This design was run with a modified .lib file in place of the original IHP SG13G2 PDK's. Gate delays, capacitances and power were changed (see the excerpt below), so these are not the results of the original IHP SG13G2. The PDK's .lef, .gds and wire RC files are unchanged.

==> src/rtl/multicycle_controller.sv <==
// Multi-cycle control FSM for the RV32I-subset core: sequences a shared ALU and a
// handshaked unified memory, with a bounded-wait timeout and a retired-instruction counter.
module multicycle_controller #(
    parameter int unsigned CNT_W    = 32,
    parameter int unsigned MAX_WAIT = 16
) (
    input  logic             clk,
    input  logic             rst,
    input  logic [6:0]       op,
    input  logic [2:0]       func3,
    input  logic [6:0]       func7,
    input  logic             zero,
    input  logic             negetive,
    input  logic             mem_ready,
    output logic             memreq,
    output logic             memwrite,
    output logic             adrsrc,
    output logic             irwrite,
    output logic             pcwrite,
    output logic             wereg,
    output logic [1:0]       resultsrc,
    output logic [1:0]       alusrca,
    output logic [1:0]       alusrcb,
    output logic [2:0]       aluop,
    output logic [2:0]       extend_func,
    output logic             halted,
    output logic [1:0]       fault,
    output logic [CNT_W-1:0] instret
);

    localparam int unsigned WAIT_W = $clog2(MAX_WAIT + 1);

    localparam logic [6:0] OP_LOAD  = 7'b0000011;
    localparam logic [6:0] OP_STORE = 7'b0100011;
    localparam logic [6:0] OP_R     = 7'b0110011;
    localparam logic [6:0] OP_I     = 7'b0010011;
    localparam logic [6:0] OP_LUI   = 7'b0110111;
    localparam logic [6:0] OP_BR    = 7'b1100011;
    localparam logic [6:0] OP_JAL   = 7'b1101111;
    localparam logic [6:0] OP_JALR  = 7'b1100111;

    localparam logic [2:0] ALU_ADD  = 3'b000;
    localparam logic [2:0] ALU_SUB  = 3'b001;
    localparam logic [2:0] ALU_AND  = 3'b010;
    localparam logic [2:0] ALU_OR   = 3'b011;
    localparam logic [2:0] ALU_SLT  = 3'b100;
    localparam logic [2:0] ALU_SLTU = 3'b101;
    localparam logic [2:0] ALU_XOR  = 3'b110;

    localparam logic [2:0] EXT_I = 3'b000;
    localparam logic [2:0] EXT_S = 3'b001;
    localparam logic [2:0] EXT_B = 3'b010;
    localparam logic [2:0] EXT_U = 3'b011;
    localparam logic [2:0] EXT_J = 3'b100;

    localparam logic [1:0] FLT_ILLEGAL = 2'b01;
    localparam logic [1:0] FLT_TIMEOUT = 2'b10;

    typedef enum logic [3:0] {
        S_FETCH, S_DECODE, S_MEMADR, S_MEMREAD, S_MEMWB, S_MEMWRITE, S_EXECR, S_EXECI,
        S_LUI, S_ALUWB, S_BRANCH, S_JAL, S_JALR, S_JALRPC, S_HALT
    } state_e;

    state_e            state_q, state_d;
    logic [WAIT_W-1:0] wait_q, wait_d;
    logic              halted_q, halted_d;
    logic [1:0]        fault_q, fault_d;
    logic [CNT_W-1:0]  instret_q, instret_d;
    logic              retire;
    logic              mem_state;
    logic              mem_wait;
    logic              timeout;
    logic              unused_func7;

    // Only func7[5] (sub) matters for the supported R-type subset.
    assign unused_func7 = ^{func7[6], func7[4:0]};

    function automatic logic [2:0] alu_dec(input logic [2:0] f3, input logic sub);
        case (f3)
            3'b000:  alu_dec = sub ? ALU_SUB : ALU_ADD;
            3'b010:  alu_dec = ALU_SLT;
            3'b011:  alu_dec = ALU_SLTU;
            3'b100:  alu_dec = ALU_XOR;
            3'b110:  alu_dec = ALU_OR;
            3'b111:  alu_dec = ALU_AND;
            default: alu_dec = ALU_ADD;
        endcase
    endfunction

    assign mem_state = (state_q == S_FETCH) || (state_q == S_MEMREAD) || (state_q == S_MEMWRITE);
    assign mem_wait  = mem_state && !mem_ready;
    // The MAX_WAIT-th consecutive cycle without mem_ready ends the access.
    assign timeout   = mem_wait && (wait_q == WAIT_W'(MAX_WAIT - 1));

    always_ff @(posedge clk or negedge rst) begin
        if (!rst) begin
            state_q   <= S_FETCH;
            wait_q    <= '0;
            halted_q  <= 1'b0;
            fault_q   <= 2'b00;
            instret_q <= '0;
        end else begin
            state_q   <= state_d;
            wait_q    <= wait_d;
            halted_q  <= halted_d;
            fault_q   <= fault_d;
            instret_q <= instret_d;
        end
    end

    always_comb begin
        state_d     = state_q;
        wait_d      = '0;
        halted_d    = halted_q;
        fault_d     = fault_q;
        retire      = 1'b0;
        memreq      = 1'b0;
        memwrite    = 1'b0;
        adrsrc      = 1'b0;
        irwrite     = 1'b0;
        pcwrite     = 1'b0;
        wereg       = 1'b0;
        resultsrc   = 2'b00;
        alusrca     = 2'b00;
        alusrcb     = 2'b00;
        aluop       = ALU_ADD;
        extend_func = EXT_I;

        if (mem_wait) begin
            wait_d = wait_q + WAIT_W'(1);
        end

        // Gating on rst keeps every strobe low for as long as reset is held.
        if (rst) begin
            case (state_q)
                S_FETCH: begin
                    memreq    = 1'b1;
                    alusrcb   = 2'b10;
                    resultsrc = 2'b10;
                    if (mem_ready) begin
                        irwrite = 1'b1;
                        pcwrite = 1'b1;
                        state_d = S_DECODE;
                    end else if (timeout) begin
                        state_d  = S_HALT;
                        halted_d = 1'b1;
                        fault_d  = FLT_TIMEOUT;
                    end
                end
                S_DECODE: begin
                    alusrca     = 2'b01;
                    alusrcb     = 2'b01;
                    extend_func = (op == OP_JAL) ? EXT_J : EXT_B;
                    case (op)
                        OP_LOAD, OP_STORE: state_d = S_MEMADR;
                        OP_R:              state_d = S_EXECR;
                        OP_I:              state_d = S_EXECI;
                        OP_LUI:            state_d = S_LUI;
                        OP_BR:             state_d = S_BRANCH;
                        OP_JAL:            state_d = S_JAL;
                        OP_JALR:           state_d = S_JALR;
                        default: begin
                            state_d  = S_HALT;
                            halted_d = 1'b1;
                            fault_d  = FLT_ILLEGAL;
                        end
                    endcase
                end
                S_MEMADR: begin
                    alusrca     = 2'b10;
                    alusrcb     = 2'b01;
                    extend_func = (op == OP_STORE) ? EXT_S : EXT_I;
                    state_d     = (op == OP_STORE) ? S_MEMWRITE : S_MEMREAD;
                end
                S_MEMREAD: begin
                    memreq = 1'b1;
                    adrsrc = 1'b1;
                    if (mem_ready) begin
                        state_d = S_MEMWB;
                    end else if (timeout) begin
                        state_d  = S_HALT;
                        halted_d = 1'b1;
                        fault_d  = FLT_TIMEOUT;
                    end
                end
                S_MEMWB: begin
                    resultsrc = 2'b01;
                    wereg     = 1'b1;
                    retire    = 1'b1;
                    state_d   = S_FETCH;
                end
                S_MEMWRITE: begin
                    memreq   = 1'b1;
                    memwrite = 1'b1;
                    adrsrc   = 1'b1;
                    if (mem_ready) begin
                        retire  = 1'b1;
                        state_d = S_FETCH;
                    end else if (timeout) begin
                        state_d  = S_HALT;
                        halted_d = 1'b1;
                        fault_d  = FLT_TIMEOUT;
                    end
                end
                S_EXECR: begin
                    alusrca = 2'b10;
                    aluop   = alu_dec(func3, func7[5]);
                    state_d = S_ALUWB;
                end
                S_EXECI: begin
                    alusrca = 2'b10;
                    alusrcb = 2'b01;
                    aluop   = alu_dec(func3, 1'b0);
                    state_d = S_ALUWB;
                end
                S_LUI: begin
                    alusrca     = 2'b11;
                    alusrcb     = 2'b01;
                    extend_func = EXT_U;
                    state_d     = S_ALUWB;
                end
                S_ALUWB: begin
                    wereg   = 1'b1;
                    retire  = 1'b1;
                    state_d = S_FETCH;
                end
                S_BRANCH: begin
                    alusrca = 2'b10;
                    aluop   = ALU_SUB;
                    retire  = 1'b1;
                    state_d = S_FETCH;
                    case (func3)
                        3'b000:  pcwrite = zero;
                        3'b001:  pcwrite = ~zero;
                        3'b100:  pcwrite = negetive;
                        3'b101:  pcwrite = ~negetive;
                        default: begin
                            retire   = 1'b0;
                            state_d  = S_HALT;
                            halted_d = 1'b1;
                            fault_d  = FLT_ILLEGAL;
                        end
                    endcase
                end
                S_JAL, S_JALRPC: begin
                    pcwrite = 1'b1;
                    alusrca = 2'b01;
                    alusrcb = 2'b10;
                    state_d = S_ALUWB;
                end
                S_JALR: begin
                    alusrca = 2'b10;
                    alusrcb = 2'b01;
                    state_d = S_JALRPC;
                end
                S_HALT: begin
                    state_d = S_HALT;
                end
                default: begin
                    state_d = S_HALT;
                end
            endcase
        end

        instret_d = instret_q + CNT_W'(retire);
    end

    assign halted  = halted_q;
    assign fault   = fault_q;
    assign instret = instret_q;

endmodule

==> config.mk <==
export PLATFORM = ihp-sg13g2
export DESIGN_NAME = multicycle_controller
export DESIGN_NICKNAME = d
export VERILOG_FILES = /design/src/rtl/multicycle_controller.sv
export SDC_FILE = /design/constraint.sdc
export NUM_CORES = 1
export LEC_CHECK = 0
export ABC_AREA = 0
export BUFFER_PORTS_ARGS = -buffer_cell sg13g2_buf_2
export CAP_MARGIN = 20
export CORE_ASPECT_RATIO = 1.75
export CORE_MARGIN = 24
export CORE_UTILIZATION = 55
export CTS_CLUSTER_DIAMETER = 120
export DETAILED_ROUTE_END_ITERATION = 16
export GPL_ROUTABILITY_DRIVEN = 1
export GPL_TIMING_DRIVEN = 0
export LIB_FILES = /design/modified/sg13g2_stdcell_typ_1p20V_25C.lib
export MAX_ROUTING_LAYER = Metal4
export PLACE_DENSITY = 0.82
export RECOVER_POWER = 50
export SYNTH_ARGS = -nofsm -noshare
export SYNTH_HDL_FRONTEND = slang
export SYNTH_SLANG_ARGS = --single-unit
==> constraint.sdc <==
create_clock -name clk -period 2.2 [get_ports clk]
set_input_delay 0.22 -clock clk [delete_from_list [all_inputs] [get_ports clk]]
set_output_delay 0.22 -clock clk [all_outputs]
set_load 0.005 [all_outputs]
==> ihp-sg13g2_excerpts/config.mk <==
# Some lines of ihp-sg13g2/config.mk
# A value set with ?= is a default, which the design's own settings replace.
export DONT_USE_CELLS += \
sg13g2_lgcp_1 \
sg13g2_sighold \
sg13g2_slgcp_1 \
sg13g2_dfrbp_2
export IO_PLACER_V ?= Metal2
export IO_PLACER_H ?= Metal3
export CORE_MARGIN ?= 17.5
export PLACE_DENSITY ?= 0.65
export MIN_ROUTING_LAYER    ?= Metal2
export MAX_ROUTING_LAYER    ?= Metal5
==> ihp-sg13g2_excerpts/tech.lef <==
# Some lines of ihp-sg13g2/lef/sg13g2_tech.lef
LAYER Metal2
  TYPE ROUTING ;
  DIRECTION VERTICAL ;
  PITCH 0.48 ;
  WIDTH 0.20 ;
END Metal2
LAYER Metal3
  TYPE ROUTING ;
  DIRECTION HORIZONTAL ;
  PITCH 0.42 ;
  WIDTH 0.20 ;
END Metal3
LAYER Metal4
  TYPE ROUTING ;
  DIRECTION VERTICAL ;
  PITCH 0.48 ;
  WIDTH 0.20 ;
END Metal4
LAYER Metal5
  TYPE ROUTING ;
  DIRECTION HORIZONTAL ;
  PITCH 0.42 ;
  WIDTH 0.20 ;
END Metal5
# Some lines of ihp-sg13g2/lef/sg13g2_stdcell.lef
SITE CoreSite
  CLASS CORE ;
  SIZE 0.48 BY 3.78 ;
END CoreSite
==> ihp-sg13g2_excerpts/setRC.tcl <==
# Some lines of ihp-sg13g2/setRC.tcl
# Resistance in kohm and capacitance in pF, per um of wire. Final timing uses extracted values instead.
set_layer_rc -layer Metal2 -resistance 2.53519E-03 -capacitance 1.69121E-04
set_layer_rc -layer Metal3 -resistance 1.54329E-03 -capacitance 1.82832E-04
set_layer_rc -layer Metal4 -resistance 6.31424E-04 -capacitance 1.66454E-04
set_layer_rc -layer Metal5 -resistance 6.84051E-04 -capacitance 8.57431E-05
set_wire_rc -signal -resistance 2.07259E-03 -capacitance 1.73072E-04
set_wire_rc -clock -resistance 2.48603E-03 -capacitance 1.44812E-04
==> ihp-sg13g2_excerpts/modified/cells.lib <==
/* modified .lib (not the original values) */
/* An excerpt, not the whole library; the values are the modified ones that the flow read. It holds,
   for a selection of cell families, the type with the most total area after synthesis of run 1. It
   also covers part of the worst setup path after synthesis of run 1. Some of that path's arcs have
   their delay table, with only the index points near the path's slews and loads. Where several
   tables fit an arc's edges, the slowest sets its delay; tables that set no delay on this path are
   left out. The other tables are samples, cut to their first index points. Other cells, attributes
   and tables are omitted. */
/* /design/modified/sg13g2_stdcell_typ_1p20V_25C.lib (modified) */
library (sg13g2_stdcell_typ_1p20V_25C) {
  delay_model : table_lookup;
  capacitive_load_unit (1,pf);
  leakage_power_unit : "1pW";
  time_unit : "1ns";
  voltage_unit : "1V";
  nom_voltage : 1.2;
  power_lut_template (POWER_7x7ds1) {
    variable_1 : input_transition_time;
    variable_2 : total_output_net_capacitance;
  }
  lu_table_template (TIMING_DELAY_7x7ds1) {
    variable_1 : input_net_transition;
    variable_2 : total_output_net_capacitance;
  }
  power_lut_template (passive_POWER_7x1ds1) {
    variable_1 : input_transition_time;
  }
  cell (sg13g2_a21oi_1) {
    area : 9.072;
    cell_leakage_power : 155.689;
    pin (Y) {
      direction : "output";
      function : "!((A1*A2)+B1)";
      max_capacitance : 0.3;
      timing () {
        related_pin : "A1";
        timing_sense : negative_unate;
        timing_type : combinational;
        cell_rise (TIMING_DELAY_7x7ds1) {
          index_1 ("0.0186, 0.0966, 0.174");
          index_2 ("0.001, 0.0234");
          values ( \
            "0.0600451, 0.22874", \
            "0.0929892, 0.270287", \
            "0.111023, 0.305219" \
          );
        }
      }
    }
    pin (A1) {
      direction : "input";
      capacitance : 0.00244128;
    }
    pin (A2) {
      direction : "input";
      capacitance : 0.00247009;
    }
    pin (B1) {
      direction : "input";
      capacitance : 0.00233141;
    }
  }
  cell (sg13g2_and2_1) {
    area : 9.072;
    cell_leakage_power : 235.313;
    pin (X) {
      direction : "output";
      function : "(A*B)";
      max_capacitance : 0.3;
    }
    pin (A) {
      direction : "input";
      capacitance : 0.00266969;
    }
    pin (B) {
      direction : "input";
      capacitance : 0.00266293;
    }
  }
  cell (sg13g2_and4_1) {
    area : 14.5152;
    pin (X) {
      direction : "output";
      function : "(A*B*C*D)";
      max_capacitance : 0.3;
      timing () {
        related_pin : "D";
        timing_sense : positive_unate;
        timing_type : combinational;
        cell_rise (TIMING_DELAY_7x7ds1) {
          index_1 ("0.0186, 0.0966");
          index_2 ("0.001, 0.0234");
          values ( \
            "0.18576, 0.295945", \
            "0.222933, 0.333628" \
          );
        }
      }
    }
    pin (A) {
      direction : "input";
      capacitance : 0.00248826;
    }
    pin (B) {
      direction : "input";
      capacitance : 0.00262058;
    }
    pin (C) {
      direction : "input";
      capacitance : 0.00261575;
    }
    pin (D) {
      direction : "input";
      capacitance : 0.00262411;
    }
  }
  cell (sg13g2_and4_2) {
    area : 16.3296;
    pin (X) {
      direction : "output";
      function : "(A*B*C*D)";
      max_capacitance : 0.6;
      timing () {
        related_pin : "B";
        timing_sense : positive_unate;
        timing_type : combinational;
        cell_rise (TIMING_DELAY_7x7ds1) {
          index_1 ("0.0966, 0.174");
          index_2 ("0.001, 0.0468");
          values ( \
            "0.248411, 0.380675", \
            "0.283366, 0.417128" \
          );
        }
      }
    }
    pin (A) {
      direction : "input";
      capacitance : 0.00249235;
    }
    pin (B) {
      direction : "input";
      capacitance : 0.00261721;
    }
    pin (C) {
      direction : "input";
      capacitance : 0.00261491;
    }
    pin (D) {
      direction : "input";
      capacitance : 0.00262196;
    }
  }
  cell (sg13g2_buf_1) {
    area : 7.2576;
    cell_leakage_power : 148.928;
    pin (X) {
      direction : "output";
      function : "A";
      max_capacitance : 0.3;
      timing () {
        related_pin : "A";
        timing_sense : positive_unate;
        timing_type : combinational;
        cell_rise (TIMING_DELAY_7x7ds1) {
          index_1 ("0.0186, 0.0966");
          index_2 ("0.001, 0.0234, 0.039");
          values ( \
            "0.0636172, 0.147603, 0.20338", \
            "0.106207, 0.191012, 0.24688" \
          );
        }
      }
    }
    pin (A) {
      direction : "input";
      capacitance : 0.00205968;
    }
  }
  cell (sg13g2_dfrbpq_1) {
    area : 48.9888;
    cell_leakage_power : 525.831;
    pin (Q) {
      direction : "output";
      function : "IQ";
      max_capacitance : 0.3;
      timing () {
        related_pin : "CLK";
        timing_sense : non_unate;
        timing_type : rising_edge;
        cell_rise (TIMING_DELAY_7x7ds1) {
          index_1 ("0.0186, 0.0966");
          index_2 ("0.001, 0.0234, 0.039");
          values ( \
            "0.276672, 0.392154, 0.468823", \
            "0.343173, 0.459673, 0.536547" \
          );
        }
      }
    }
    pin (CLK) {
      direction : "input";
      capacitance : 0.00210496;
      internal_power () {
        rise_power (passive_POWER_7x1ds1) {
          index_1 ("0.0186, 0.0966");
          values ( \
            "0.0124829, 0.0120464" \
          );
        }
      }
    }
    pin (D) {
      direction : "input";
      capacitance : 0.00107891;
    }
    pin (RESET_B) {
      direction : "input";
      capacitance : 0.00386586;
    }
    ff (IQ,IQN) {
      clear : "RESET_B'";
      clocked_on : "CLK";
      next_state : "D";
    }
  }
  cell (sg13g2_inv_1) {
    area : 5.4432;
    cell_leakage_power : 57.9629;
    pin (Y) {
      direction : "output";
      function : "!(A)";
      max_capacitance : 0.3;
      timing () {
        related_pin : "A";
        timing_sense : negative_unate;
        timing_type : combinational;
        cell_rise (TIMING_DELAY_7x7ds1) {
          index_1 ("0.0186, 0.0966, 0.174");
          index_2 ("0.001, 0.0234");
          values ( \
            "0.0316696, 0.130741", \
            "0.0613434, 0.196164", \
            "0.0761673, 0.247986" \
          );
        }
      }
    }
    pin (A) {
      direction : "input";
      capacitance : 0.00203589;
    }
  }
  cell (sg13g2_mux2_1) {
    area : 18.144;
    cell_leakage_power : 246.339;
    pin (X) {
      direction : "output";
      function : "(!S*A0)+(S*A1)";
      max_capacitance : 0.3;
      timing () {
        related_pin : "A0";
        timing_sense : positive_unate;
        timing_type : combinational;
        cell_rise (TIMING_DELAY_7x7ds1) {
          index_1 ("0.0186, 0.0966");
          index_2 ("0.001, 0.0234, 0.039");
          values ( \
            "0.115866, 0.219437, 0.284538", \
            "0.16795, 0.272008, 0.337251" \
          );
        }
      }
    }
    pin (A0) {
      direction : "input";
      capacitance : 0.00280836;
    }
    pin (A1) {
      direction : "input";
      capacitance : 0.00291346;
    }
    pin (S) {
      direction : "input";
      capacitance : 0.00510081;
    }
  }
  cell (sg13g2_nand2_1) {
    area : 7.2576;
    cell_leakage_power : 121.056;
    pin (Y) {
      direction : "output";
      function : "!(A*B)";
      max_capacitance : 0.3;
    }
    pin (A) {
      direction : "input";
      capacitance : 0.00253962;
    }
    pin (B) {
      direction : "input";
      capacitance : 0.00262075;
    }
  }
  cell (sg13g2_nand4_1) {
    area : 10.8864;
    pin (Y) {
      direction : "output";
      function : "!(A*B*C*D)";
      max_capacitance : 0.3;
      timing () {
        related_pin : "C";
        timing_sense : negative_unate;
        timing_type : combinational;
        cell_fall (TIMING_DELAY_7x7ds1) {
          index_1 ("0.0186, 0.0966");
          index_2 ("0.001, 0.0234, 0.039");
          values ( \
            "0.140166, 0.455092, 0.671929", \
            "0.185567, 0.508171, 0.725746" \
          );
        }
      }
    }
    pin (A) {
      direction : "input";
      capacitance : 0.00252651;
    }
    pin (B) {
      direction : "input";
      capacitance : 0.0026491;
    }
    pin (C) {
      direction : "input";
      capacitance : 0.00266558;
    }
    pin (D) {
      direction : "input";
      capacitance : 0.00263942;
    }
  }
  cell (sg13g2_nor4_1) {
    area : 10.8864;
    cell_leakage_power : 182.564;
    pin (Y) {
      direction : "output";
      function : "!(A+B+C+D)";
      max_capacitance : 0.3;
      timing () {
        related_pin : "C";
        timing_sense : negative_unate;
        timing_type : combinational;
        cell_rise (TIMING_DELAY_7x7ds1) {
          index_1 ("0.174, 0.3294, 0.6408");
          index_2 ("0.001, 0.0234");
          values ( \
            "0.163485, 0.489544", \
            "0.19265, 0.547807", \
            "0.231885, 0.653008" \
          );
        }
      }
      internal_power () {
        related_pin : "D";
        rise_power (POWER_7x7ds1) {
          index_1 ("0.0186, 0.0966, 0.174");
          index_2 ("0.001, 0.0234, 0.039");
          values ( \
            "0.00274859, 0.00298267, 0.00297374", \
            "0.00261969, 0.0028063, 0.00282968", \
            "0.00269663, 0.00275391, 0.00277986" \
          );
        }
      }
    }
    pin (A) {
      direction : "input";
      capacitance : 0.00212059;
    }
    pin (B) {
      direction : "input";
      capacitance : 0.00213213;
    }
    pin (C) {
      direction : "input";
      capacitance : 0.00211035;
    }
    pin (D) {
      direction : "input";
      capacitance : 0.00201114;
    }
  }
  cell (sg13g2_o21ai_1) {
    area : 9.072;
    cell_leakage_power : 162.099;
    pin (Y) {
      direction : "output";
      function : "!((A1+A2)*B1)";
      max_capacitance : 0.3;
      timing () {
        related_pin : "A1";
        timing_sense : negative_unate;
        timing_type : combinational;
        cell_rise (TIMING_DELAY_7x7ds1) {
          index_1 ("0.0186, 0.0966");
          index_2 ("0.001, 0.0234");
          values ( \
            "0.0808782, 0.270589", \
            "0.115371, 0.309799" \
          );
        }
      }
    }
    pin (A1) {
      direction : "input";
      capacitance : 0.00310183;
    }
    pin (A2) {
      direction : "input";
      capacitance : 0.00307335;
    }
    pin (B1) {
      direction : "input";
      capacitance : 0.00295286;
    }
  }
  cell (sg13g2_or2_1) {
    area : 9.072;
    cell_leakage_power : 205.662;
    pin (X) {
      direction : "output";
      function : "(A+B)";
      max_capacitance : 0.3;
      timing () {
        related_pin : "A";
        timing_sense : positive_unate;
        timing_type : combinational;
        cell_rise (TIMING_DELAY_7x7ds1) {
          index_1 ("0.0186, 0.0966, 0.174");
          index_2 ("0.001, 0.0234, 0.039");
          values ( \
            "0.065949, 0.143139, 0.193956", \
            "0.109431, 0.187233, 0.238111", \
            "0.137471, 0.216291, 0.267122" \
          );
        }
      }
    }
    pin (A) {
      direction : "input";
      capacitance : 0.00232062;
    }
    pin (B) {
      direction : "input";
      capacitance : 0.00215929;
    }
  }
  cell (sg13g2_xor2_1) {
    area : 14.5152;
    cell_leakage_power : 280.922;
    pin (X) {
      direction : "output";
      function : "(A^B)";
      max_capacitance : 0.3;
      timing () {
        related_pin : "B";
        timing_sense : positive_unate;
        timing_type : combinational;
        when : "!A";
        cell_rise (TIMING_DELAY_7x7ds1) {
          index_1 ("0.174, 0.3294");
          index_2 ("0.001, 0.0234");
          values ( \
            "0.128743, 0.260786", \
            "0.160493, 0.292861" \
          );
        }
      }
      internal_power () {
        related_pin : "B";
        rise_power (POWER_7x7ds1) {
          index_1 ("0.0186, 0.0966");
          index_2 ("0.001, 0.0234, 0.039");
          values ( \
            "0.00564038, 0.00530803, 0.00513621", \
            "0.00508723, 0.00504317, 0.00493216" \
          );
        }
      }
    }
    pin (A) {
      direction : "input";
      capacitance : 0.00465367;
    }
    pin (B) {
      direction : "input";
      capacitance : 0.00415984;
    }
  }
}
The following results are with the modified .lib, not the original.
# After elaboration in Yosys (flattened, before gate mapping)
# Index checks and enable logic that the tools add are counted.
dict set report totals {
  in_bits 22
  regBits 44
  out_inout_bits 53
}
dict set report classes {
  n_eq_ne 33
  muxes 51
  n_reduce_logical 21
  bitwise_logic 2
  addsub 2
}
# operator count
set ops {}
lappend ops {{case mux 4 bit (9 select lines)} 1}
lappend ops {{adder 32 x 1 -> 32 bit} 1}
lappend ops {{case mux 4 bit (7 select lines)} 1}
lappend ops {{equality test 4 bit, second input constant} 6}
lappend ops {{equality test 7 x 6 -> 1 bit, second input constant} 3}
lappend ops {{equality test 7 bit, second input constant} 3}
lappend ops {{2-to-1 mux 1 bit} 20}
lappend ops {{2-to-1 mux 4 bit} 5}
lappend ops {{case mux 3 bit (3 select lines)} 2}
lappend ops {{case mux 3 bit (6 select lines)} 1}
lappend ops {{equality test 4 x 3 -> 1 bit, second input constant} 4}
lappend ops {{case mux 3 bit (5 select lines)} 1}
lappend ops {{OR reduction 5 bit} 3}
lappend ops {{2-to-1 mux 2 bit} 7}
lappend ops {{equality test 3 bit, second input constant} 4}
lappend ops {{2-to-1 mux 3 bit} 4}
lappend ops {{case mux 2 bit (3 select lines)} 2}
lappend ops {{case mux 1 bit (3 select lines)} 3}
lappend ops {{OR reduction 3 bit} 3}
lappend ops {{equality test 4 x 2 -> 1 bit, second input constant} 2}
lappend ops {{case mux 2 bit (2 select lines)} 2}
lappend ops {{OR reduction 2 bit} 4}
lappend ops {{OR reduction 8 bit} 1}
lappend ops {{equality test 7 x 2 -> 1 bit, second input constant} 1}
lappend ops {{other kinds (19)} 25}

# Depth between registers and ports, before layout
# Gate-level depths: netlist of run 1.
dict set report logic_depth {
  word_depth 8
  depth_mapped 9
  depth_no_buf 5
}

# Worst setup path after synthesis of run 1
# Ideal clock, no wire load.
dict set report synth_path {
  kind {register to register}
  startpoint {register instret_q[11] (netlist: instret[11])}
  endpoint {register instret_q[31] (netlist: instret[31])}
  path_stages_with_launch 6
  required_ns 1.979
  path_slack_ns 0.405
  path_buffers 0
  setup_ns 0.221
  arrival_time_ns 1.575
  path_cell_list {dfrbpq_1 -> and4_2 -> and4_1 -> nand4_1 -> nor4_1 -> xor2_1}
}
dict set report synth_via {
  elab_chain_len 1
}
# item line_no
set synth_lines {}
lappend synth_lines {{from (decl)} 68} ;# logic [CNT_W-1:0] instret_q, instret_d;
lappend synth_lines {{from (signal assigned)} 107} ;# instret_q <= instret_d;
lappend synth_lines {{adder 32 x 1 -> 32 bit} 265} ;# instret_d = instret_q + CNT_W'(retire);
lappend synth_lines {{via instret_d[31]} 68}
# The timed path passes the listed nets, and every way through them passes these cells.
# A chain may end at the register's enable or synchronous reset.

# Final worst setup path of run 1
dict set report layout_path {
  startpoint {register state_q[1]}
  endpoint {register fault_q[0] (netlist: fault[0])}
}
dict set report layout_via {
  elab_chain_len 7
}
# item line_no
set layout_lines {}
lappend layout_lines {{from (decl)} 64} ;# state_e state_q, state_d;
lappend layout_lines {{from (signal assigned)} 103} ;# state_q <= state_d;
lappend layout_lines {{equality test 4 x 2 -> 1 bit or zero test 4 bit (tied branches)} {90, 135}}
lappend layout_lines {{logical OR 1 bit (2 in a row)} 90} ;# assign mem_state = (state_q == S_FETCH) || (state_q == S_MEMREAD) || (state_q == S_MEMWRITE);
lappend layout_lines {{logical AND 1 bit} 91} ;# assign mem_wait = mem_state && !mem_ready;
lappend layout_lines {{logical AND 1 bit} 93} ;# assign timeout = mem_wait && (wait_q == WAIT_W'(MAX_WAIT - 1));
lappend layout_lines {{inequality test 2 x 1 -> 1 bit (no line)} n/a}
lappend layout_lines {{AND reduction 6 bit (no line)} n/a}
lappend layout_lines {{to (signal assigned)} 106} ;# fault_q <= fault_d;
lappend layout_lines {{to (decl)} 67} ;# logic [1:0] fault_q, fault_d;
# Several ways; a longest one is shown, not always the timed one.

# The excerpt's cells in the synthesized netlist of run 1
# lib_cell count area_um2
set synth_cell_usage {}
lappend synth_cell_usage {dfrbpq_1 44 2155.5}
lappend synth_cell_usage {xor2_1 22 319.3}
lappend synth_cell_usage {nor4_1 27 293.9}
lappend synth_cell_usage {nand2_1 25 181.4}
lappend synth_cell_usage {o21ai_1 18 163.3}
lappend synth_cell_usage {a21oi_1 14 127.0}
lappend synth_cell_usage {and2_1 14 127.0}
lappend synth_cell_usage {inv_1 18 98.0}
lappend synth_cell_usage {nand4_1 8 87.1}
lappend synth_cell_usage {buf_1 11 79.8}
lappend synth_cell_usage {mux2_1 4 72.6}
lappend synth_cell_usage {and4_1 3 43.5}
lappend synth_cell_usage {or2_1 4 36.3}
lappend synth_cell_usage {and4_2 2 32.7}
lappend synth_cell_usage {{other types (17)} 130 1349.5}
lappend synth_cell_usage {total 344 5167.0}

# Cell delays on the worst setup path before layout of run 1
# Ideal clock, no wire load.
dict set report synth_launch {
  kind {register to register}
  launch_clock_arrival_ns 0.0000
}
# lib_cell arc edges in_slew_ns fanout load_pF arc_delay_ns
set synth_arcs {}
lappend synth_arcs {dfrbpq_1 {CLK to Q} {rise to rise} 0.0000 6 0.0206 0.3615}
lappend synth_arcs {and4_2 {B to X} {rise to rise} 0.1633 2 0.0054 0.2914}
lappend synth_arcs {and4_1 {D to X} {rise to rise} 0.0645 3 0.0082 0.2432}
lappend synth_arcs {nand4_1 {C to Y} {rise to fall} 0.0801 5 0.0101 0.3060}
lappend synth_arcs {nor4_1 {C to Y} {fall to rise} 0.3079 1 0.0042 0.2392}
lappend synth_arcs {xor2_1 {B to X} {rise to rise} 0.1951 1 0.0011 0.1335}
dict set report synth_capture {
  arrival_time_ns 1.5747
  required_ns 1.9792
  path_slack_ns 0.4046
}

The following results are with the modified .lib, not the original.
==> summary.txt, run 1 <==
Status
  • Status: complete, no violations

Critical path
  • Critical path launch point type: flip-flop
  • CP endpoint kind: flip-flop
  • Worst Path Arrival: 2.22 ns
  • CP required: 2.29 ns
  • CP Max Fanout: 8
  • Reg2Reg Setup Slack: 0.07 ns
  • Kind of critical path: reg -> reg

Logic synthesis
  • Post-synth cell types: 31
  • Number of synthesized register bits: 44
  • Synth warn: 1
  • Cells after synthesis: 344
  • Post-Syn Nets: 366
  • Synth Cell Area: 5170 sq um
  • Dominant synthesized flop cell: dfrbpq_1
  • Mean Syn Cell Area: 15.0 sq um
  • Post-synthesis sequential area ratio: 0.417

Cells and area
  • Final instance area: 6550 sq um
  • Layout cell share with drive strength beyond 1: 0.241
  • Core Util, Final: 0.720
  • Area delta synth->final: 26.8%
  • Final net count: 489
  • Finished Layout Cells: 469
  • Diode count: 0

STA
  • Final setup violation count: 0
  • Slew HR: 0.851
  • Fmax: 0.468 GHz
  • Skew final: 0.00674 ns
  • Pins over their fanout limit: 0
  • Hold Fails Final Rpt: 0
  • Final setup TNS: 0 ns
  • Fin crit share: 0.970
  • Crit path time final: 2.13 ns
  • Slew Viols, Final: 0
  • Worst Tran Pin Value: 0.374 ns

Die
  • # IOs: 75
  • Die ar.: 21400 sq um
  • Number of tapcells: 0
  • Core Rows: 33
  • Die height: 176 um
  • Initial Utilization: 0.568
  • Core ar.: 9100 sq um
  • Die X: 121 um

Detailed routing
  • Final WL: 13300 um
  • Vias: 3131
  • DR iter-0 viols: 240
  • 1st-pass router iterations: 4
  • Antenna viol nets, final: 0
  • Residual DRC: 0
  • Routed vias/inst: 6.68
  • Mean routed wirelength per cell: 28.4 um

Hold path
  • Worst Hold Class: in -> async

Placement
  • Port Buf Inserts: 68
  • Post-DP Area: 5970 sq um
  • Gpl congestion: 0.676
  • Placed insts: 438
  • Detailed Place HPWL: 10400 um

Clock tree
  • CTS tree: built
  • Sink Count: 44
  • Total CTS buffers: 9
  • H-tree depth: 3
  • Cts hold-fix bufs: 0
  • CTS Root Cell: buf_4
  • Reg clk slew, reported paths: 0.05 ns
  • Later-pin clock latency in the skew report: 0.30 ns
  • Maximum clock path buffer count: 2

Global routing
  • Initial antenna violation count: 0
  • First-pass GRT wire length: 19900 um
  • Pin count of the biggest net entering global routing: 9
  • Vias in the first global route: 2924
  • GR Overflow Total: 0
  • Gr usage total: 0.117

Power and ir drop
  • PD cells: 456 nW/um^2
  • Worst VDD drop: 3.99 mV
  • Leakage: 0.301 uW

Job
  • Max Cap Violations: 0
-- critical path, stage by stage (launching register included) --
cell,delay [ns]
dfrbpq_1,0.32
buf_2,0.10
buf_4,0.16
nand3b_1,0.19
buf_2,0.17
buf_1,0.13
nor2b_1,0.12
a221oi_1,0.09
a221oi_1,0.23
buf_2,0.18
mux2_1,0.24
-- synthesized netlist by cell type (8+ instances only) --
| master | instances | area share |
|---|---|---|
| a21oi_1 | 14 | 0.025 |
| a22oi_1 | 11 | 0.023 |
| and2_1 | 14 | 0.025 |
| buf_1 | 11 | 0.015 |
| dfrbpq_1 | 44 | 0.42 |
| inv_1 | 18 | 0.019 |
| nand2_1 | 25 | 0.035 |
| nand2b_1 | 8 | 0.014 |
| nand4_1 | 8 | 0.017 |
| nor2_1 | 19 | 0.027 |
| nor2b_1 | 18 | 0.032 |
| nor3_1 | 26 | 0.046 |
| nor4_1 | 27 | 0.057 |
| o21ai_1 | 18 | 0.032 |
| xnor2_1 | 18 | 0.051 |
| xor2_1 | 22 | 0.062 |
-- sequential cells by signal (all words and copies together), names as in the netlist --
signal   count
instret     32
wait_q       5
state_q      4
fault        2
halted       1
-- routing by layer --
layer / global-route usage / wire, um / share of wire / vias up
Metal4: 0.0261 / 1810 / 0.14 / 0
Metal5: - / 0 / 0 / -
Metal2: 0.226 / 6740 / 0.51 / 1404
Metal3: 0.104 / 4790 / 0.36 / 229
Metal1: - / - / - / 1498
-- placed cells by master (no fill, tap or decap), types with 19 or more instances in the layout --
| master | synthesis | final |
|---|---|---|
| nor2_1 | 19 | 19 |
| buf_1 | 11 | 54 |
| nand2_1 | 25 | 22 |
| buf_4 | 3 | 22 |
| xor2_1 | 22 | 22 |
| nor3_1 | 26 | 26 |
| buf_2 | 3 | 62 |
| dfrbpq_1 | 44 | 42 |
-- timing repair --
action                                  CTS  global route
gates resized for setup                  35            22
setup buffers                             7            12
endpoints found under the setup margin   48            43
pin swaps                                 4             8
-- stage by stage --
step	total power, uW	setup slack (ns)	hold WS [ns]
5_1_grt	3140	-0.0602	0.230
3_3_place_gp	2400	-0.395	0.431
2_1_floorplan	2060	0.405	0.392
6_report	2990	0.0655	0.257
3_5_place_dp	2490	-0.951	0.449
4_1_cts	2890	0.00945	0.248
-- cells by family after synthesis --
family,synth area share
buffers and inverters,0.0495
and+or+nand+nor,0.306
DFF,0.417
AOI/OAI and AO/OA,0.101
xor gates and xnor gates,0.112
muxes,0.0140
-- area by class of cell --
class                           instances  area, sq um
Inverter                               19          111
Fill cell                             429         2550
Clock buffer                           13          167
Timing Repair Buffer                  112         1010
Buffer                                 17          189
Sequential cell                        44         2160
Multi-Input combinational cell        264         2910
-- worst paths after layout --
kind	startpoint	end	depth (start not counted)
hold reg to reg	instret[31]	instret[31]	1
min in group clk	op[3]	state_q[1]	3
max in group asynchronous	rst	instret[25]	3
setup reg to reg	state_q[1]	fault[0]	10
hold / removal	rst	instret[8]	1
setup / recovery	state_q[1]	fault[0]	10
-- report_power, final --
part / internal (uW) / total, uW / switching (uW)
clock network: 176 / 326 / 150
registers: 1440 / 1520 / 85.0
logic: 489 / 1140 / 652
Power figures use the tool's default switching activity.
==> run 2, diff against run 1 <==
--- a/config.mk
+++ b/config.mk
@@ -15,10 +15,12 @@
 export DETAILED_ROUTE_END_ITERATION = 16
 export GPL_ROUTABILITY_DRIVEN = 1
 export GPL_TIMING_DRIVEN = 0
+export HOLD_SLACK_MARGIN = 0.05
 export LIB_FILES = /design/modified/sg13g2_stdcell_typ_1p20V_25C.lib
 export MAX_ROUTING_LAYER = Metal4
 export PLACE_DENSITY = 0.82
 export RECOVER_POWER = 50
+export REMOVE_ABC_BUFFERS = 1
 export SYNTH_ARGS = -nofsm -noshare
 export SYNTH_HDL_FRONTEND = slang
 export SYNTH_SLANG_ARGS = --single-unit
The following results are with the modified .lib, not the original.
==> run 2 against run 1 <==
Against the previous run:
- critical path depth unchanged
- register-to-register slack is essentially flat
- via count shrank 2.1%
- critical endpoint is now instret[4]
- final cell count decreased by 0.64%
- cell area rose by 0.14%
- global-route usage fell by 0.41 points
- clock power about the same
==> summary.txt, run 2 (synthesis gave the netlist of run 1 again) <==
Status
  • Status: complete, no violations

STA
  • Slew HR: 0.838
  • Worst Tran Pin Value: 0.405 ns
  • Hold Fails Final Rpt: 0
  • Crit path time final: 2.14 ns
  • Skew final: 0.00615 ns
  • Fin crit share: 0.971
  • Worst Hold Slack: 0.289 ns
  • Slew Viols, Final: 0
  • Final setup violation count: 0
  • Pins over their fanout limit: 0
  • Fmax: 0.468 GHz

Clock tree
  • Sink Count: 44
  • Later-pin clock latency in the skew report: 0.30 ns
  • Reg clk slew, reported paths: 0.05 ns
  • CTS Root Cell: buf_4
  • Total CTS buffers: 9
  • H-tree depth: 3
  • Cts hold-fix bufs: 0
  • Maximum clock path buffer count: 2
  • CTS tree: built

Cells and area
  • Max reg flops: 32
  • Final instance area: 6560 sq um
  • Layout cell share with drive strength beyond 1: 0.208
  • Final net count: 486
  • Diode count: 0
  • Most frequent cells in the layout: 68 x buf_1, 47 x buf_2, 40 x dfrbpq_1
  • Most common cell after layout, fill and taps aside: buf_1
  • Area delta synth->final: 27.0%

Critical path
  • CP top delay family: buffers and inverters
  • CP Max Fanout: 7
  • WP buf/inv: 5
  • Critical path launch point type: flip-flop
  • Crit path cell chain: buf_8 > buf_16 > nand2b_1 > nor4_2 > a221oi_1 > buf_2 > buf_8 > buf_1 > nor3_1 > xnor2_1
  • Worst Path Arrival: 2.19 ns
  • CP endpoint kind: flip-flop
  • CP required: 2.25 ns
  • Kind of critical path: reg -> reg
  • Critical Path Slowest Stage Cell: dfrbpq_2
  • Slowest Stage Delay on Critical Path: 0.41 ns
  • CP dominant cell by count: buf_8

Global routing
  • Initial antenna violation count: 0
  • Vias in the first global route: 2843
  • Gr usage total: 0.113
  • Pin count of the biggest net entering global routing: 9
  • First-pass GRT wire length: 19400 um
  • GR Overflow Total: 0

Power and ir drop
  • PD cells: 463 nW/um^2
  • Leakage: 0.298 uW
  • Worst VDD drop: 5.84 mV

Placement
  • Detailed Place HPWL: 9610 um
  • Gpl congestion: 0.653
  • Port Buf Inserts: 68
  • Post-DP Area: 5900 sq um

Detailed routing
  • Antenna viol nets, final: 0
  • 1st-pass router iterations: 5
  • Routed vias/inst: 6.58
  • Vias: 3064
  • Final WL: 12900 um
  • Residual DRC: 0
  • Mean routed wirelength per cell: 27.6 um
  • DR iter-0 viols: 411

Die
  • Die X: 121 um
  • Initial Utilization: 0.568
  • Die height: 176 um
  • # IOs: 75
  • Core ar.: 9100 sq um
  • Die ar.: 21400 sq um
  • Number of tapcells: 0
  • Core Rows: 33

Hold path
  • Worst Hold Class: in -> reg

Job
  • Max Cap Violations: 0
## run 2: timing repair
action	in CTS	in global routing
pin swaps	5	10
hold endpoints to repair	0	0
setup buffers	10	13
endpoints found under the setup margin	39	33
gates resized for setup	34	29
## run 2: path summary, 6_finish.rpt
check	end	from	depth (start not counted)	slack [ns]
max	instret[4]	state_q[2]	10	0.06
min	wait_q[2]	mem_ready	3	0.29
max reg2reg	instret[4]	state_q[2]	10	0.06
min reg2reg	instret[31]	instret[31]	1	0.45
max in group asynchronous	instret[29]	rst	4	1.06
min in group asynchronous	instret[31]	rst	2	0.47
## run 2: layer usage
layer	GRT usage	routed length, um	part of all wire
Metal4	0.0104	1450	0.11
Metal5	-	0	0
Metal3	0.0993	4690	0.36
Metal2	0.234	6720	0.52
## run 2: final cells by class
cell class	instances	area [sq um]
multi-input combinational	264	2870
inverter	19	116
clock buffer	13	167
fill	441	2540
sequential	44	2160
timing repair buffer	126	1240
## run 2: through the flow
stage | TNS (ns) | cells | setup WS (ns) | util | power [uW]
after global placement | -49.60 | 395 | -1.69 | 0.619 | 2340
final | 0 | 466 | 0.0636 | 0.721 | 3040
after global routing | -0.0792 | 466 | -0.0298 | 0.721 | 3210
after floorplan | -13.39 | 327 | -0.571 | - | 2000
after CTS | 0 | 453 | 0.00817 | 0.691 | 2870
after detailed placement | -15.75 | 432 | -0.702 | 0.649 | 2440
## run 2: power by group
part	internal, uW	total (uW)	switching [uW]
clock	176	325	149
combinational	558	1180	617
sequential	1440	1540	98.2
## run 2: worst min-delay path: cells and delay by family
kind                   cells  cell delay (ns)
buffers and inverters      2             0.23
AND/OR/NAND/NOR            1             0.08
==> run 3, diff against run 2 <==
--- a/config.mk
+++ b/config.mk
@@ -9,8 +9,7 @@
 export BUFFER_PORTS_ARGS = -buffer_cell sg13g2_buf_2
 export CAP_MARGIN = 20
 export CORE_ASPECT_RATIO = 1.75
-export CORE_MARGIN = 24
-export CORE_UTILIZATION = 55
+export CORE_UTILIZATION = 50
 export CTS_CLUSTER_DIAMETER = 120
 export DETAILED_ROUTE_END_ITERATION = 16
 export GPL_ROUTABILITY_DRIVEN = 1
@@ -18,7 +17,7 @@
 export HOLD_SLACK_MARGIN = 0.05
 export LIB_FILES = /design/modified/sg13g2_stdcell_typ_1p20V_25C.lib
 export MAX_ROUTING_LAYER = Metal4
-export PLACE_DENSITY = 0.82
+export PLACE_DENSITY = 0.78
 export RECOVER_POWER = 50
 export REMOVE_ABC_BUFFERS = 1
 export SYNTH_ARGS = -nofsm -noshare
==> constraint.sdc (replaced) <==
create_clock -name clk -period 1.75 [get_ports clk]
set_input_delay 0.175 -clock clk [delete_from_list [all_inputs] [get_ports clk]]
set_output_delay 0.175 -clock clk [all_outputs]
set_load 0.005 [all_outputs]
The following results are with the modified .lib, not the original.
==> run 3 against run 2 <==
Against the previous run:
- the run now ends with negative setup slack unresolved
- total power is 43% higher
- die area is 11% lower
- hold slack worse by 0.071 ns
- largest power group is now combinational cells
- highest routed layer unchanged
==> summary.txt, run 3 (synthesis gave the netlist of run 1 again) <==
Clock tree
  • Total CTS buffers: 9
  • CTS Root Cell: buf_4
  • CTS tree: built
  • Maximum clock path buffer count: 2
  • Later-pin clock latency in the skew report: 0.29 ns
  • Sink Count: 44
  • H-tree depth: 3
  • Reg clk slew, reported paths: 0.05 ns

Cells and area
  • Final net count: 527
  • Most common cell after layout, fill and taps aside: buf_1
  • Fill cells: 451
  • Max reg flops: 32
  • Multi-input gate area: 3090 sq um
  • Area delta synth->final: 42.6%
  • Finished Layout Cells: 507
  • Layout cell share with drive strength beyond 1: 0.339
  • Diode count: 0
  • Sequential cell area: 2170 sq um
  • Most frequent cells in the layout: 76 x buf_1, 73 x buf_2, 34 x dfrbpq_1

Global routing
  • Gr usage total: 0.132
  • First-pass GRT wire length: 20200 um
  • GR Overflow Total: 0
  • Initial antenna violation count: 0
  • Pin count of the biggest net entering global routing: 9
  • Vias in the first global route: 3009

Detailed routing
  • 1st-pass router iterations: 5
  • DR iter-0 viols: 243
  • Residual DRC: 0
  • Vias: 3243
  • Mean routed wirelength per cell: 27.1 um
  • Routed vias/inst: 6.40
  • Antenna viol nets, final: 0
  • Final WL: 13700 um

STA
  • Fin crit share: 1.18
  • Skew final: 0.00513 ns
  • Pins over their fanout limit: 0
  • Fmax: 0.484 GHz
  • Worst Tran Pin Value: 0.395 ns
  • Hold Fails Final Rpt: 0
  • Slew Viols, Final: 0
  • RSZ-0062 raised after global routing: yes
  • Crit path time final: 2.07 ns
  • Worst Setup Slack, final: -0.317 ns
  • Slew HR: 0.842
  • Final setup violation count: 48

Placement
  • Detailed Place HPWL: 9210 um
  • Placed insts: 430
  • Port Buf Inserts: 68
  • Gpl congestion: 0.618
  • Placement Setup Slack: -1.10 ns

Status
  • Status: finished with violations
  • Failing checks: negative setup slack

Critical path
  • CP endpoint kind: flip-flop
  • Kind of critical path: reg -> reg
  • CP Max Fanout: 7
  • Worst Path Arrival: 2.14 ns
  • CP required: 1.82 ns
  • Critical path launch point type: flip-flop

Die
  • Die ar.: 19000 sq um
  • Core Rows: 35
  • Die height: 169 um
  • Core ar.: 10100 sq um
  • Number of tapcells: 0
  • Die X: 112 um
  • # IOs: 75
  • Initial Utilization: 0.512

Job
  • Max Cap Violations: 0

Power and ir drop
  • Worst VDD drop: 6.11 mV
  • PD cells: 592 nW/um^2
  • Leakage: 0.339 uW

Hold path
  • Worst Hold Class: in -> reg
## run 3: cell count changes in the layout (fill, tap and decap cells not counted), moves of 7 or more
cell,before,now
buf_2,47,73
nor4_1,19,10
nor4_2,8,17
buf_1,68,76
nor3_1,24,17
nor3_2,3,10
## run 3: repair_timing
item | in CTS | in global routing
pin swaps | 26 | 28
setup buffers | 47 | 28
endpoints found under the hold margin | 0 | 0
endpoints found under the setup margin | 62 | 57
resized for setup | 91 | 43
hold buffers | 0 | 0
## run 3: per-layer routing
layer / global-route usage / wire [um]
Metal3: 0.113 / 4730
Metal5: - / 0
Metal2: 0.269 / 7600
Metal4: 0.0206 / 1410
## run 3: power breakdown
| group | switching (uW) | internal, uW | total (uW) |
|---|---|---|---|
| clock | 189 | 221 | 411 |
| combinational | 974 | 1040 | 2010 |
| sequential | 117 | 1820 | 1940 |
| total | 1280 | 3080 | 4360 |
## run 3: metrics by stage
step	util	setup TNS (ns)	hold slack (ns)	total power, uW	instance area [sq um]
after floorplan	-	-28.40	0.266	2520	5020
after global placement	0.558	-71.61	0.434	2940	5630
after detailed placement	0.583	-32.47	0.442	3060	5890
after CTS	0.687	-6.95	0.215	3970	6940
after global routing	0.730	-16.62	0.208	4570	7370
final	0.730	-10.20	0.218	4360	7370
## run 3: cell type report
cell class | count | area share
timing repair buffer | 167 | 0.244
inverter | 19 | 0.0182
clock buffer | 13 | 0.0227
multi-input combinational | 264 | 0.420
sequential | 44 | 0.295
## run 3: critical path, cell delays in order, from the launching register on
cell and delay (ns):
dfrbpq_2 0.36, buf_8 0.13, buf_1 0.12, nor2b_2 0.05, mux2_1 0.22, a221oi_1 0.25, buf_2 0.21, buf_8 0.14
buf_16 0.10, nand3b_1 0.14, xnor2_1 0.13
## run 3: worst paths after layout
check	cells after the start	startpoint	end	slack (ns)
worst max-delay path	10	state_q[2]	instret[2]	-0.32
worst min-delay path	3	op[3]	state_q[1]	0.22
worst max register to register	10	state_q[2]	instret[2]	-0.32
worst min register to register	1	instret[31]	instret[31]	0.47
max in group asynchronous	4	rst	instret[29]	0.64
min in group asynchronous	2	rst	wait_q[3]	0.38
